File: config.mk
export PLATFORM = ihp-sg13g2
export DESIGN_NAME = uart_rx_fifo
export DESIGN_NICKNAME = d
export VERILOG_FILES = /design/src/rtl/uart_rx_fifo.sv
export SDC_FILE = /design/constraint.sdc
export NUM_CORES = 1
export LEC_CHECK = 0
export BUFFER_PORTS_ARGS = -buffer_cell sg13g2_buf_2
export CAP_MARGIN = 20
export CORE_MARGIN = 35
export CORE_UTILIZATION = 40
export CTS_CLUSTER_SIZE = 5
export DETAILED_ROUTE_END_ITERATION = 6
export PLACE_DENSITY = 0.66
export SETUP_SLACK_MARGIN = 0.1
export SYNTH_ARGS = -nofsm -noshare
export SYNTH_HDL_FRONTEND = slang
export SYNTH_SLANG_ARGS = --single-unit
File: constraint.sdc
create_clock -name clk -period 1.4 [get_ports clk]
set_input_delay 0.14 -clock clk [delete_from_list [all_inputs] [get_ports clk]]
set_output_delay 0.14 -clock clk [all_outputs]
set_load 0.05 [all_outputs]
File: src/rtl/uart_rx_fifo.sv
// UART receiver with 3-sample majority voting, per-frame parity, framing and
// break status, and a small ready/valid frame FIFO on the clk side.
module uart_rx_fifo #(
    parameter int BITWIDTH   = 8,
    parameter int OVERSAMPLE = 16,
    parameter int DIVISOR    = 2,
    parameter int PARITY     = 0,
    parameter int STOPBITS   = 1,
    parameter int FIFO_DEPTH = 4
) (
    input  logic                          clk,
    input  logic                          rst,
    input  logic                          rxi,
    output logic [BITWIDTH-1:0]           data,
    output logic                          parity_err,
    output logic                          frame_err,
    output logic                          break_det,
    output logic                          valid,
    input  logic                          ready,
    output logic                          overrun,
    output logic [$clog2(FIFO_DEPTH):0]   level
);

    localparam int LW  = $clog2(FIFO_DEPTH) + 1;
    localparam int PW  = $clog2(FIFO_DEPTH);
    localparam int DW  = (DIVISOR > 1) ? $clog2(DIVISOR) : 1;
    localparam int SW  = $clog2(OVERSAMPLE);
    localparam int BIW = $clog2(BITWIDTH);
    localparam int EW  = BITWIDTH + 3;

    localparam logic [SW-1:0]  SC_S0   = SW'(OVERSAMPLE / 2 - 1);
    localparam logic [SW-1:0]  SC_S1   = SW'(OVERSAMPLE / 2);
    localparam logic [SW-1:0]  SC_S2   = SW'(OVERSAMPLE / 2 + 1);
    localparam logic [SW-1:0]  SC_LAST = SW'(OVERSAMPLE - 1);
    localparam logic [DW-1:0]  DIV_LAST = DW'(DIVISOR - 1);
    localparam logic [BIW-1:0] BIT_LAST = BIW'(BITWIDTH - 1);

    typedef enum logic [2:0] {IDLE, START, DATA, PAR, STOP, BRKWAIT} state_t;

    // Front end: synchroniser, previous-sample register and post-reset arming
    logic       sync1_q, sync1_d, sync2_q, sync2_d, s_prev_q, s_prev_d;
    logic [1:0] arm_q, arm_d;
    logic       s, start_edge;

    // Receive FSM and datapath
    state_t              state_q, state_d;
    logic [DW-1:0]       div_q, div_d;
    logic [SW-1:0]       sc_q, sc_d;
    logic [BIW-1:0]      bit_q, bit_d;
    logic                stop_q, stop_d;
    logic                samp0_q, samp0_d, samp1_q, samp1_d;
    logic [BITWIDTH-1:0] shreg_q, shreg_d;
    logic                par_bit_q, par_bit_d, pe_q, pe_d, fe_q, fe_d;
    logic                push_q, push_d;
    logic [EW-1:0]       push_entry_q, push_entry_d;
    logic                tick, decide, wrap, maj, fe_new, brk_new;

    // Frame FIFO
    logic [EW-1:0] mem_q [FIFO_DEPTH];
    logic [EW-1:0] mem_d [FIFO_DEPTH];
    logic [PW-1:0] wr_q, wr_d, rd_q, rd_d;
    logic [LW-1:0] cnt_q, cnt_d;
    logic          pop, full, wr_en;
    logic [EW-1:0] head;

    assign s          = sync2_q;
    assign start_edge = (arm_q == 2'd3) && s_prev_q && !s;
    assign tick       = (state_q != IDLE) && (div_q == DIV_LAST);
    assign decide     = tick && (sc_q == SC_S2);
    assign wrap       = tick && (sc_q == SC_LAST);
    assign maj        = (samp0_q & samp1_q) | (samp0_q & s) | (samp1_q & s);
    assign fe_new     = fe_q | ~maj;
    assign brk_new    = (shreg_q == '0) && fe_new && ((PARITY == 0) || !par_bit_q);

    // Next values for the synchroniser; start edges only count once the
    // edge detector holds real line samples rather than reset values
    always_comb begin
        sync1_d  = rxi;
        sync2_d  = sync1_q;
        s_prev_d = sync2_q;
        arm_d    = (arm_q == 2'd3) ? arm_q : arm_q + 2'd1;
    end

    // Bit-timing, sampling and frame assembly state machine
    always_comb begin
        state_d      = state_q;
        div_d        = div_q;
        sc_d         = sc_q;
        bit_d        = bit_q;
        stop_d       = stop_q;
        samp0_d      = samp0_q;
        samp1_d      = samp1_q;
        shreg_d      = shreg_q;
        par_bit_d    = par_bit_q;
        pe_d         = pe_q;
        fe_d         = fe_q;
        push_d       = 1'b0;
        push_entry_d = push_entry_q;

        if (state_q == IDLE || tick) begin
            div_d = '0;
        end else begin
            div_d = div_q + DW'(1);
        end

        if (tick) begin
            sc_d = wrap ? '0 : sc_q + SW'(1);
            if (sc_q == SC_S0) samp0_d = s;
            if (sc_q == SC_S1) samp1_d = s;
        end

        case (state_q)
            IDLE: begin
                sc_d = '0;
                if (start_edge) begin
                    state_d = START;
                end
            end
            START: begin
                if (decide && maj) begin
                    state_d = IDLE;
                end else if (wrap) begin
                    state_d   = DATA;
                    bit_d     = '0;
                    stop_d    = 1'b0;
                    pe_d      = 1'b0;
                    fe_d      = 1'b0;
                    par_bit_d = 1'b0;
                end
            end
            DATA: begin
                if (decide) begin
                    shreg_d = {maj, shreg_q[BITWIDTH-1:1]};
                end
                if (wrap) begin
                    if (bit_q == BIT_LAST) begin
                        state_d = (PARITY != 0) ? PAR : STOP;
                    end else begin
                        bit_d = bit_q + BIW'(1);
                    end
                end
            end
            PAR: begin
                if (decide) begin
                    par_bit_d = maj;
                    pe_d      = (^{shreg_q, maj}) != (PARITY == 1);
                end
                if (wrap) begin
                    state_d = STOP;
                end
            end
            STOP: begin
                if (decide) begin
                    fe_d = fe_new;
                    if (STOPBITS == 1 || stop_q) begin
                        push_d       = 1'b1;
                        push_entry_d = {brk_new, fe_new, pe_q, shreg_q};
                        state_d      = brk_new ? BRKWAIT : IDLE;
                    end
                end else if (wrap) begin
                    stop_d = 1'b1;
                end
            end
            BRKWAIT: begin
                if (tick && s) begin
                    state_d = IDLE;
                end
            end
            default: begin
                state_d = IDLE;
            end
        endcase
    end

    // FIFO bookkeeping: a push while full is dropped unless a pop frees the slot
    always_comb begin
        full  = (cnt_q == LW'(FIFO_DEPTH));
        pop   = (cnt_q != '0) && ready;
        wr_en = push_q && (!full || pop);
        mem_d = mem_q;
        if (wr_en) begin
            mem_d[wr_q] = push_entry_q;
        end
        wr_d = wr_en ? wr_q + PW'(1) : wr_q;
        rd_d = pop ? rd_q + PW'(1) : rd_q;
        cnt_d = cnt_q;
        if (wr_en && !pop) begin
            cnt_d = cnt_q + LW'(1);
        end else if (pop && !wr_en) begin
            cnt_d = cnt_q - LW'(1);
        end
    end

    assign overrun    = push_q && full && !pop;
    assign valid      = (cnt_q != '0);
    assign level      = cnt_q;
    assign head       = valid ? mem_q[rd_q] : '0;
    assign data       = head[BITWIDTH-1:0];
    assign parity_err = head[BITWIDTH];
    assign frame_err  = head[BITWIDTH+1];
    assign break_det  = head[BITWIDTH+2];

    // Synchroniser and edge-detector registers
    always_ff @(posedge clk) begin
        if (rst) begin
            sync1_q  <= 1'b1;
            sync2_q  <= 1'b1;
            s_prev_q <= 1'b1;
            arm_q    <= 2'd0;
        end else begin
            sync1_q  <= sync1_d;
            sync2_q  <= sync2_d;
            s_prev_q <= s_prev_d;
            arm_q    <= arm_d;
        end
    end

    // Receive state register and frame datapath
    always_ff @(posedge clk) begin
        if (rst) begin
            state_q      <= IDLE;
            div_q        <= '0;
            sc_q         <= '0;
            bit_q        <= '0;
            stop_q       <= 1'b0;
            samp0_q      <= 1'b1;
            samp1_q      <= 1'b1;
            shreg_q      <= '0;
            par_bit_q    <= 1'b0;
            pe_q         <= 1'b0;
            fe_q         <= 1'b0;
            push_q       <= 1'b0;
            push_entry_q <= '0;
        end else begin
            state_q      <= state_d;
            div_q        <= div_d;
            sc_q         <= sc_d;
            bit_q        <= bit_d;
            stop_q       <= stop_d;
            samp0_q      <= samp0_d;
            samp1_q      <= samp1_d;
            shreg_q      <= shreg_d;
            par_bit_q    <= par_bit_d;
            pe_q         <= pe_d;
            fe_q         <= fe_d;
            push_q       <= push_d;
            push_entry_q <= push_entry_d;
        end
    end

    // FIFO storage and pointers; reset flushes everything
    always_ff @(posedge clk) begin
        if (rst) begin
            mem_q <= '{default: '0};
            wr_q  <= '0;
            rd_q  <= '0;
            cnt_q <= '0;
        end else begin
            mem_q <= mem_d;
            wr_q  <= wr_d;
            rd_q  <= rd_d;
            cnt_q <= cnt_d;
        end
    end

endmodule

### Yosys cells after proc, flatten, opt, wreduce, memory -nomap -nowiden

Index checks and enable logic that the tools add are counted.

| word-level totals | value |
|---|---|
| logic and storage cells | 139 |
| register bits | 91 |

| operators by class | value |
|---|---|
| bitwise gates (word level) | 10 |
| muxes and demuxes | 32 |
| add/sub/neg operators | 8 |
| order comparisons | 3 |
| reductions and logical operators | 41 |
| equal/unequal tests | 23 |

Operator list:

| operator | number |
|---|---|
| two-way mux 3 bit | 15 |
| bitwise mux 44 bit | 1 |
| two-way mux 11 bit | 4 |
| binary-select mux 11 bit (select 2 bit) | 1 |
| demux 11 bit (select 2 bit) | 1 |
| inequality test 2 bit (second input constant) | 10 |
| case mux 3 bit (6 select lines) | 1 |
| logical AND 1 bit | 15 |
| == test 3 bit (second input constant) | 4 |
| == test 4 bit (second input constant) | 3 |
| parity 9 bit | 1 |
| logical NOT 8 bit | 1 |
| AND reduction 2 bit | 4 |
| AND reduction 4 bit | 2 |
| nonzero test 2 bit | 4 |
| AND reduction 7 bit | 1 |
| adder 2 x 1 -> 2 bit (second input constant) | 3 |
| adder 3 x 1 -> 3 bit (second input constant) | 2 |
| == test 3 x 2 -> 1 bit (second input constant) | 2 |
| >= comparator 3 bit (second input constant) | 2 |
| NOT 2 -> 3 bit | 2 |
| case mux 3 bit (2 select lines) | 1 |
| nonzero test 3 bit | 2 |
| OR reduction 2 bit | 3 |
| 18 further kinds | 32 |

### Logic depth before layout (Yosys ltp)

Gate-level depths: netlist (run 1).

| depth | value |
|---|---|
| word-level depth | 9 |
| depth in mapped cells | 9 |
| mapped depth without buffers | 5 |

### Worst setup path after synthesis (run 1)

OpenSTA, ideal clock, no wires.

| path | value |
|---|---|
| path type | flip-flop to output port |
| from | reg cnt_q[1], in the netlist level[1] |
| to | out data[0] |
| buffers on the path | 3 |
| slack | 0.050 ns |
| arrival | 1.210 ns |
| stages on the path, launching flop included | 6 |
| path through | dfrbpq_1 > buf_2 > or3_1 > buf_1 > buf_1 > and2_1 |

| between the ends | value |
|---|---|
| word-level cells in the longest chain between the ends | 2 |

RTL lines:

| item | RTL line | source |
|---|---|---|
| start: declaration | 62 | `logic [LW-1:0] cnt_q, cnt_d;` |
| start signal: assignment | 262 | `cnt_q <= cnt_d;` |
| nonzero test 3 bit | 195 | `assign valid = (cnt_q != '0);` |
| via valid | 18 | `output logic valid,` |
| two-way mux 11 bit | 197 | `assign head = valid ? mem_q[rd_q] : '0;` |
| end: declaration | 14 | `output logic [BITWIDTH-1:0] data,` |

The timed path passes the listed nets, and every way through them passes these cells.

### Worst setup path after layout (run 1)

| path | value |
|---|---|
| from | reg state_q[0] |
| to | reg state_q[2] |

| between the ends | value |
|---|---|
| word-level cells in the longest chain between the ends | 6 |
| elaborated cells between the ends (all ways) | 22 |
| classes of those cells | eq/ne (12); mux (2); reduce/logical (8) |

RTL lines:

| item | RTL line | source |
|---|---|---|
| start: declaration | 46 | `state_t state_q, state_d;` |
| start signal: assignment | 235 | `state_q <= state_d;` |
| nonzero test 3 bit | 68 | `assign tick = (state_q != IDLE) && (div_q == DIV_LAST);` |
| logical AND 1 bit | 68 |  |
| logical AND 1 bit | 69 | `assign decide = tick && (sc_q == SC_S2);` |
| logical AND 1 bit | 120 | `if (decide && maj) begin` |
| inequality test 3 bit (no line) / two-way mux 3 bit (equally long branches) | - |  |
| AND reduction 7 bit (no line) / case mux 3 bit (6 select lines) (equally long branches) | - |  |

Parallel ways exist; a longest one is shown, timed or not.
A chain may end at the register's enable or synchronous reset.

==> flow_summary.toml, run 1 <==
[worst_setup_path]
path_max_fanout = 6
cp.arrival_ns = 1.42
cp.required_ns = 1.58
criticalPathCategory = "flip-flop to flip-flop"
critPathLaunchType = "flip-flop"
slowest_delay_ns = 0.24
cp_cell_sequence = "or3_1 -> buf_1 -> and4_1 -> a221oi_1 -> or3_1 -> mux2_1"
endpoint_kind = "flip-flop"
ff2ff_path_depth = 6
reg2reg_slack_ns = 0.16
cp_common_cell = "or3_1"
r2r-end = "state_q[2]"
crit-reg2reg-launch = "state_q[0]"
critPathSlowestCell = "dfrbpq_1"

[floorplanning]
well_tap_count = 0
die-area_um2 = 46800
core_um2 = 20400
rows = 37
initial_utilization_pct = 42.0
fp.dieH_um = 216
io_pins = 20
die_w_um = 216

[clock_network]
cts_tree = "built"
htreeDepth = 4
path_clk_slew_ns = 0.03
clock_sinks = 91
cts_made_buffers = 17
root_buffer = "buf_8"
cts_max_path_buffers = 2
insertion_delay_ns = 0.30

[global_route]
antenna_found_initial = 0
grt_pass1_wl_mm = 22.9
grt_max_degree = 17
grtUsageTotal_pct = 4.09
grt_pass1_vias = 3608
gr-total-overflow = 0

[sta]
min_period_over_period_pct = 88.5
rsz0062_at_grt = "false"
setup_viol = 0
hold_viol_final = 0
min_period_ns = 1.24
worst_pin_slew_ns = 0.195
drv_slew = 0
max_freq_mhz = 807
fin_tns_setup_ns = 0
drv_fanout = 1
fin_skew_ns = 0.00451
slew_headroom_pct = 92.2

[drt]
wl_mm = 14.2
dr.pass1.iters = 5
wl_per_cell_um = 22.0
top_layer = "Metal5"
drt_first_iter_violations = 170
wl_metal3_mm = 5.81
num_vias = 3608
ant_nets = 0
via_per_inst = 5.58
drc_errors = 0
wl_metal4_um = 302
wl_metal2_mm = 8.13

[min_path]
hold_depth = 4
worstHoldStart = "ready"
min_to = "rd_q[1]"
holdCritPathClass = "input port to flip-flop"

[synth]
synth_area_um2 = 8570
ys_types = 33
ys_ff_latch = 91
ys_seq_area_share_pct = 52.0
syn_avg_cell_area_um2 = 17.5
syn_inst = 489
ys_warn_count = 1

[placed_design]
hpwlAfterDp_mm = 10.6
place_inst = 600
io_buffers = 19
gp_congestion = 0.486

[status]
run_status = "complete, but fails checks"
violations = "max-fanout violations"

[final_layout]
fill_cells = 1155
nets = 638
drive_gt1_share_pct = 10.8
diodes = 0
final-instance-count-excl-fill = 647
area_delta_synth_final_pct = 21.7

[pwr]
powerDensity_nw_per_um2 = 609
peakVddDrop_v = 0.00974
power_leakage_uw = 0.678

[flow_run]
cap_violations = 0
## logic make-up (layout without fill, tap and decap cells)
family                    after synthesis  after routing  share of synthesized area, %
AOI/OAI and AO/OA                      99             99                          10.8
muxes                                  29             29                          8.70
and+or+nand+nor                       203            203                          20.3
xor gates and xnor gates               17             17                          2.88
other                                   1             91                        0.0847
buffers and inverters                  49            117                          5.23
DFF                                    91             91                          52.0
## registers in the layout, indices dropped and copies added, names as in the netlist, 2 cells and up
signal and count:
push_entry_q 11, rd_q 2, state_q 3, arm_q 2
level 3, sc_q 4, bit_q 3, wr_q 2
shreg_q 8, mem_q 44
## per-layer routing
layer / global-route usage (%) / vias up
Metal1: - / 1947
Metal5: 0 / -
Metal2: 10.6 / 1567
Metal3: 6.19 / 90
Metal4: 0 / 4
## layout make-up
| class | count | area, um^2 | share of cell area [%] |
|---|---|---|---|
| Sequential cell | 91 | 4470 | 42.8 |
| Multi-Input combinational cell | 348 | 3690 | 35.3 |
| Clock inverter | 5 | 27.2 | 0.261 |
| Tie cell | 91 | 660 | 6.33 |
| Inverter | 8 | 43.5 | 0.417 |
| Clock buffer | 27 | 822 | 7.88 |
| Timing Repair Buffer | 77 | 729 | 6.99 |
## report_power, final
group | switching [uW] | internal (uW)
clock network | 814 | 1800
logic | 121 | 71.9
registers | 13.6 | 3530
## critical path, delay by kind of cell, from the launching register on
family | cells | cell delay, ns
DFF | 1 | 0.24
and+or+nand+nor | 3 | 0.53
buffers and inverters | 1 | 0.12
muxes | 1 | 0.14
AOI/OAI and AO/OA | 1 | 0.09
## placed cells by master, fill, tap and decap left out, types with 3 or more instances in the layout
cell | netlist | routed
or3_1 | 4 | 3
tiehi | 1 | 91
xnor2_1 | 11 | 11
a221oi_1 | 3 | 3
buf_8 | 4 | 3
mux4_1 | 11 | 11
buf_2 | 11 | 25
inv_1 | 8 | 13
buf_1 | 23 | 52
dfrbpq_2 | 0 | 4
or2_1 | 10 | 10
nand4_1 | 5 | 5
dfrbpq_1 | 91 | 87
o21ai_1 | 33 | 33
xor2_1 | 6 | 6
nand3_1 | 9 | 9
nand2_1 | 71 | 71
mux2_1 | 18 | 18
nand2b_1 | 28 | 28
and2_1 | 17 | 8
a21oi_1 | 60 | 60
and2_2 | 0 | 9
buf_16 | 0 | 17
nor2b_1 | 20 | 20
nor2_1 | 25 | 23
buf_4 | 3 | 5
nor4_1 | 3 | 3
nor2_2 | 1 | 3
## worst max-delay path by stage
stage	startpoint	endpoint	slack, ns	cells after the start
after CTS	rd_q[0]	data[3]	0.11	4
after global routing	div_q	push_entry_q[4]	0.08	7
after global placement	state_q[2]	bit_q[2]	0.18	6
final	state_q[0]	state_q[2]	0.16	6
after floorplan	level[0]	mem_q[1]	0.11	8
after detailed placement	div_q	shreg_q[2]	0.13	6
## repair_timing
| action | in CTS | in global routing |
|---|---|---|
| setup buffers | 2 | 11 |
| hold endpoints to repair | 4 | 0 |
| setup endpoints to repair | 12 | 52 |
| hold buffers | 2 | 0 |
| pin swaps | 2 | 5 |
| resized for setup | 4 | 8 |
## stage by stage
stage / util (%) / cell area [um^2] / setup WS [ns] / hold slack [ns] / total power, uW
after detailed placement: 46.0 / 9390 / 0.135 / 0.269 / 3750
after floorplan: - / 9250 / 0.113 / 0.245 / 3730
after global placement: 46.0 / 9390 / 0.180 / 0.269 / 3750
after CTS: 50.5 / 10300 / 0.105 / 0.132 / 6390
after global routing: 51.1 / 10400 / 0.0790 / 0.145 / 6530
final: 51.1 / 10400 / 0.161 / 0.147 / 6350
## cell usage after synthesis
library cell	number	area, um^2
and2_1	17	154
buf_4	3	43.5
or4_1	1	14.5
nor2b_1	20	181
dfrbpq_1	91	4460
buf_8	4	94.3
a221oi_1	3	43.5
nor2_1	25	181
nand3b_1	1	12.7
or2_1	10	90.7
nand4_1	5	54.4
nand2_1	71	515
nor2_2	1	10.9
a21oi_1	60	544
inv_1	8	43.5
buf_2	11	99.8
nor4_1	3	32.7
xnor2_1	11	160
nor3_1	2	18.1
xor2_1	6	87.1
or3_1	4	50.8
a21o_1	2	25.4
buf_1	23	167
nand2b_1	28	254
tiehi	1	7.26
mux2_1	18	327
nand3_1	9	81.6
and4_1	2	29.0
and3_1	2	25.4
a21oi_2	1	14.5
o21ai_1	33	299
mux4_1	11	419
nor3_2	2	32.7
No activity file was read; power rests on OpenSTA's default activity.
==> inputs of run 2 (changes only) <==
Settings changed: BUFFER_PORTS_ARGS -buffer_cell sg13g2_buf_2 to unset, DONT_BUFFER_PORTS set to 1, PLACE_DENSITY 0.66 to 0.65, REMOVE_ABC_BUFFERS set to 1.
==> flow_summary.toml, run 2 (synthesized netlist as in run 1, its figures left out) <==
[clock_network]
path_clk_slew_ns = 0.03
clock_sinks = 91
htreeDepth = 4
insertion_delay_ns = 0.29
cts_made_buffers = 17
cts_max_path_buffers = 2
root_buffer = "buf_8"
cts_tree = "built"

[sta]
drv_slew = 0
max_freq_mhz = 801
setup_viol = 0
min_period_over_period_pct = 89.1
fin_tns_setup_ns = 0
min_period_ns = 1.25
hold_viol_final = 67
slew_headroom_pct = 85.6
rsz0062_at_grt = "false"
drv_fanout = 2
worst_pin_slew_ns = 0.362
fin_skew_ns = 0.00612
finalWorstSetupSlack_ns = 0.152
holdWs_ns = -0.0660

[pwr]
peakVddDrop_v = 0.00629
powerDensity_nw_per_um2 = 602
power_leakage_uw = 0.691

[final_layout]
nets = 620
drive_gt1_share_pct = 8.72
area_delta_synth_final_pct = 20.1
final-instance-count-excl-fill = 619
layout_commonest_cell = "tiehi"
largest_reg_flops = 44
multi_input_comb_area_um2 = 3660
ff_latch_area_um2 = 4460
fill_cells = 1140
diodes = 0
final_cell_area_um2 = 10300
top_regs = "mem_q (44), push_entry_q (11), shreg_q (8)"
layout_common_cells = "tiehi, dfrbpq_1, nand2_1, a21oi_1, o21ai_1"
regMostFlops = "mem_q"

[floorplanning]
die-area_um2 = 46800
fp.dieH_um = 216
io_pins = 20
well_tap_count = 0
core_um2 = 20400
die_w_um = 216
initial_utilization_pct = 42.0
rows = 37

[drt]
drc_errors = 0
wl_mm = 13.3
drt_first_iter_violations = 115
dr.pass1.iters = 5
wl_metal3_mm = 5.83
via_per_inst = 5.65
wl_per_cell_um = 21.5
ant_nets = 0
wl_metal2_mm = 7.28
num_vias = 3499
wl_metal4_um = 200

[global_route]
gr-total-overflow = 0
grt_max_degree = 91
grt_pass1_vias = 3544
grtUsageTotal_pct = 3.75
antenna_found_initial = 0
grt_pass1_wl_mm = 21.4

[min_path]
holdCritPathClass = "input port to flip-flop"

[worst_setup_path]
critPathSlowestCell = "dfrbpq_1"
criticalPathCategory = "flip-flop to output pin"
endpoint_kind = "output pin"
path_max_fanout = 7
cp.required_ns = 1.26
crit_family = "buffers and inverters"
cp_cell_sequence = "or3_1 -> buf_1 -> buf_1 -> and2_1 -> buf_8"
critPathLaunchType = "flip-flop"
critPathBufInv = 3
cp_common_cell = "buf_1"
slowest_delay_ns = 0.26
cp.arrival_ns = 1.11

[placed_design]
postPlaceCellArea_um2 = 9320
gp_congestion = 0.483
hpwlAfterDp_mm = 9.34
pre_cts_ws_ns = 0.123
io_buffers = 0
place_inst = 578

[flow_run]
cap_violations = 0

[status]
run_status = "complete, but fails checks"
violations = "negative hold slack, max-fanout violations"
run 2: area by class of cell:
type / instances / share of cell area, %
clock buffers: 17 / 7.28
repair buffers: 59 / 6.73
multi-input cells: 348 / 35.6
inverters: 8 / 0.423
clock inverters: 5 / 0.264
flip-flops and latches: 91 / 43.3
tie cells: 91 / 6.41
run 2: power breakdown:
| group | switching (uW) | total [uW] | internal (uW) |
|---|---|---|---|
| logic | 93.1 | 153 | 60.1 |
| clock network | 789 | 2510 | 1720 |
| registers | 12.8 | 3540 | 3530 |
| total | 895 | 6200 | 5310 |
run 2: timing repair:
action,in CTS,in global routing
resized for setup,3,7
endpoints found under the setup margin,11,56
setup buffers,2,14
hold endpoints to repair,55,14
pin swaps,2,5
cloned,0,0
hold buffers,2,1
run 2: worst paths after layout:
| kind | to | from | cells past startpoint | slack (ns) |
|---|---|---|---|---|
| worst max-delay path | frame_err | level[2] | 5 | 0.15 |
| worst min register to register | s | sync1_q | 1 | 0.28 |
| worst max register to register | mem_q[37] | level[2] | 7 | 0.17 |
| worst min-delay path | bit_q[2] | rst | 1 | -0.07 |
run 2: metrics by stage:
step | util (%) | hold WS, ns | total power, uW
after CTS | 49.8 | -0.0220 | 6240
after global placement | 45.7 | 0.248 | 3710
after detailed placement | 45.7 | 0.248 | 3710
after floorplan | - | 0.193 | 3690
final | 50.5 | -0.0660 | 6200
after global routing | 50.5 | 0.000361 | 6360
run 2: metal layers:
| metal | vias to the layer above | GRT usage [%] | part of all wire [%] |
|---|---|---|---|
| Metal4 | 0 | 0.0181 | 1.5 |
| Metal5 | - | 0 | 0 |
| Metal2 | 1553 | 9.14 | 55 |
| Metal3 | 51 | 6.15 | 44 |
| Metal1 | 1895 | - | - |
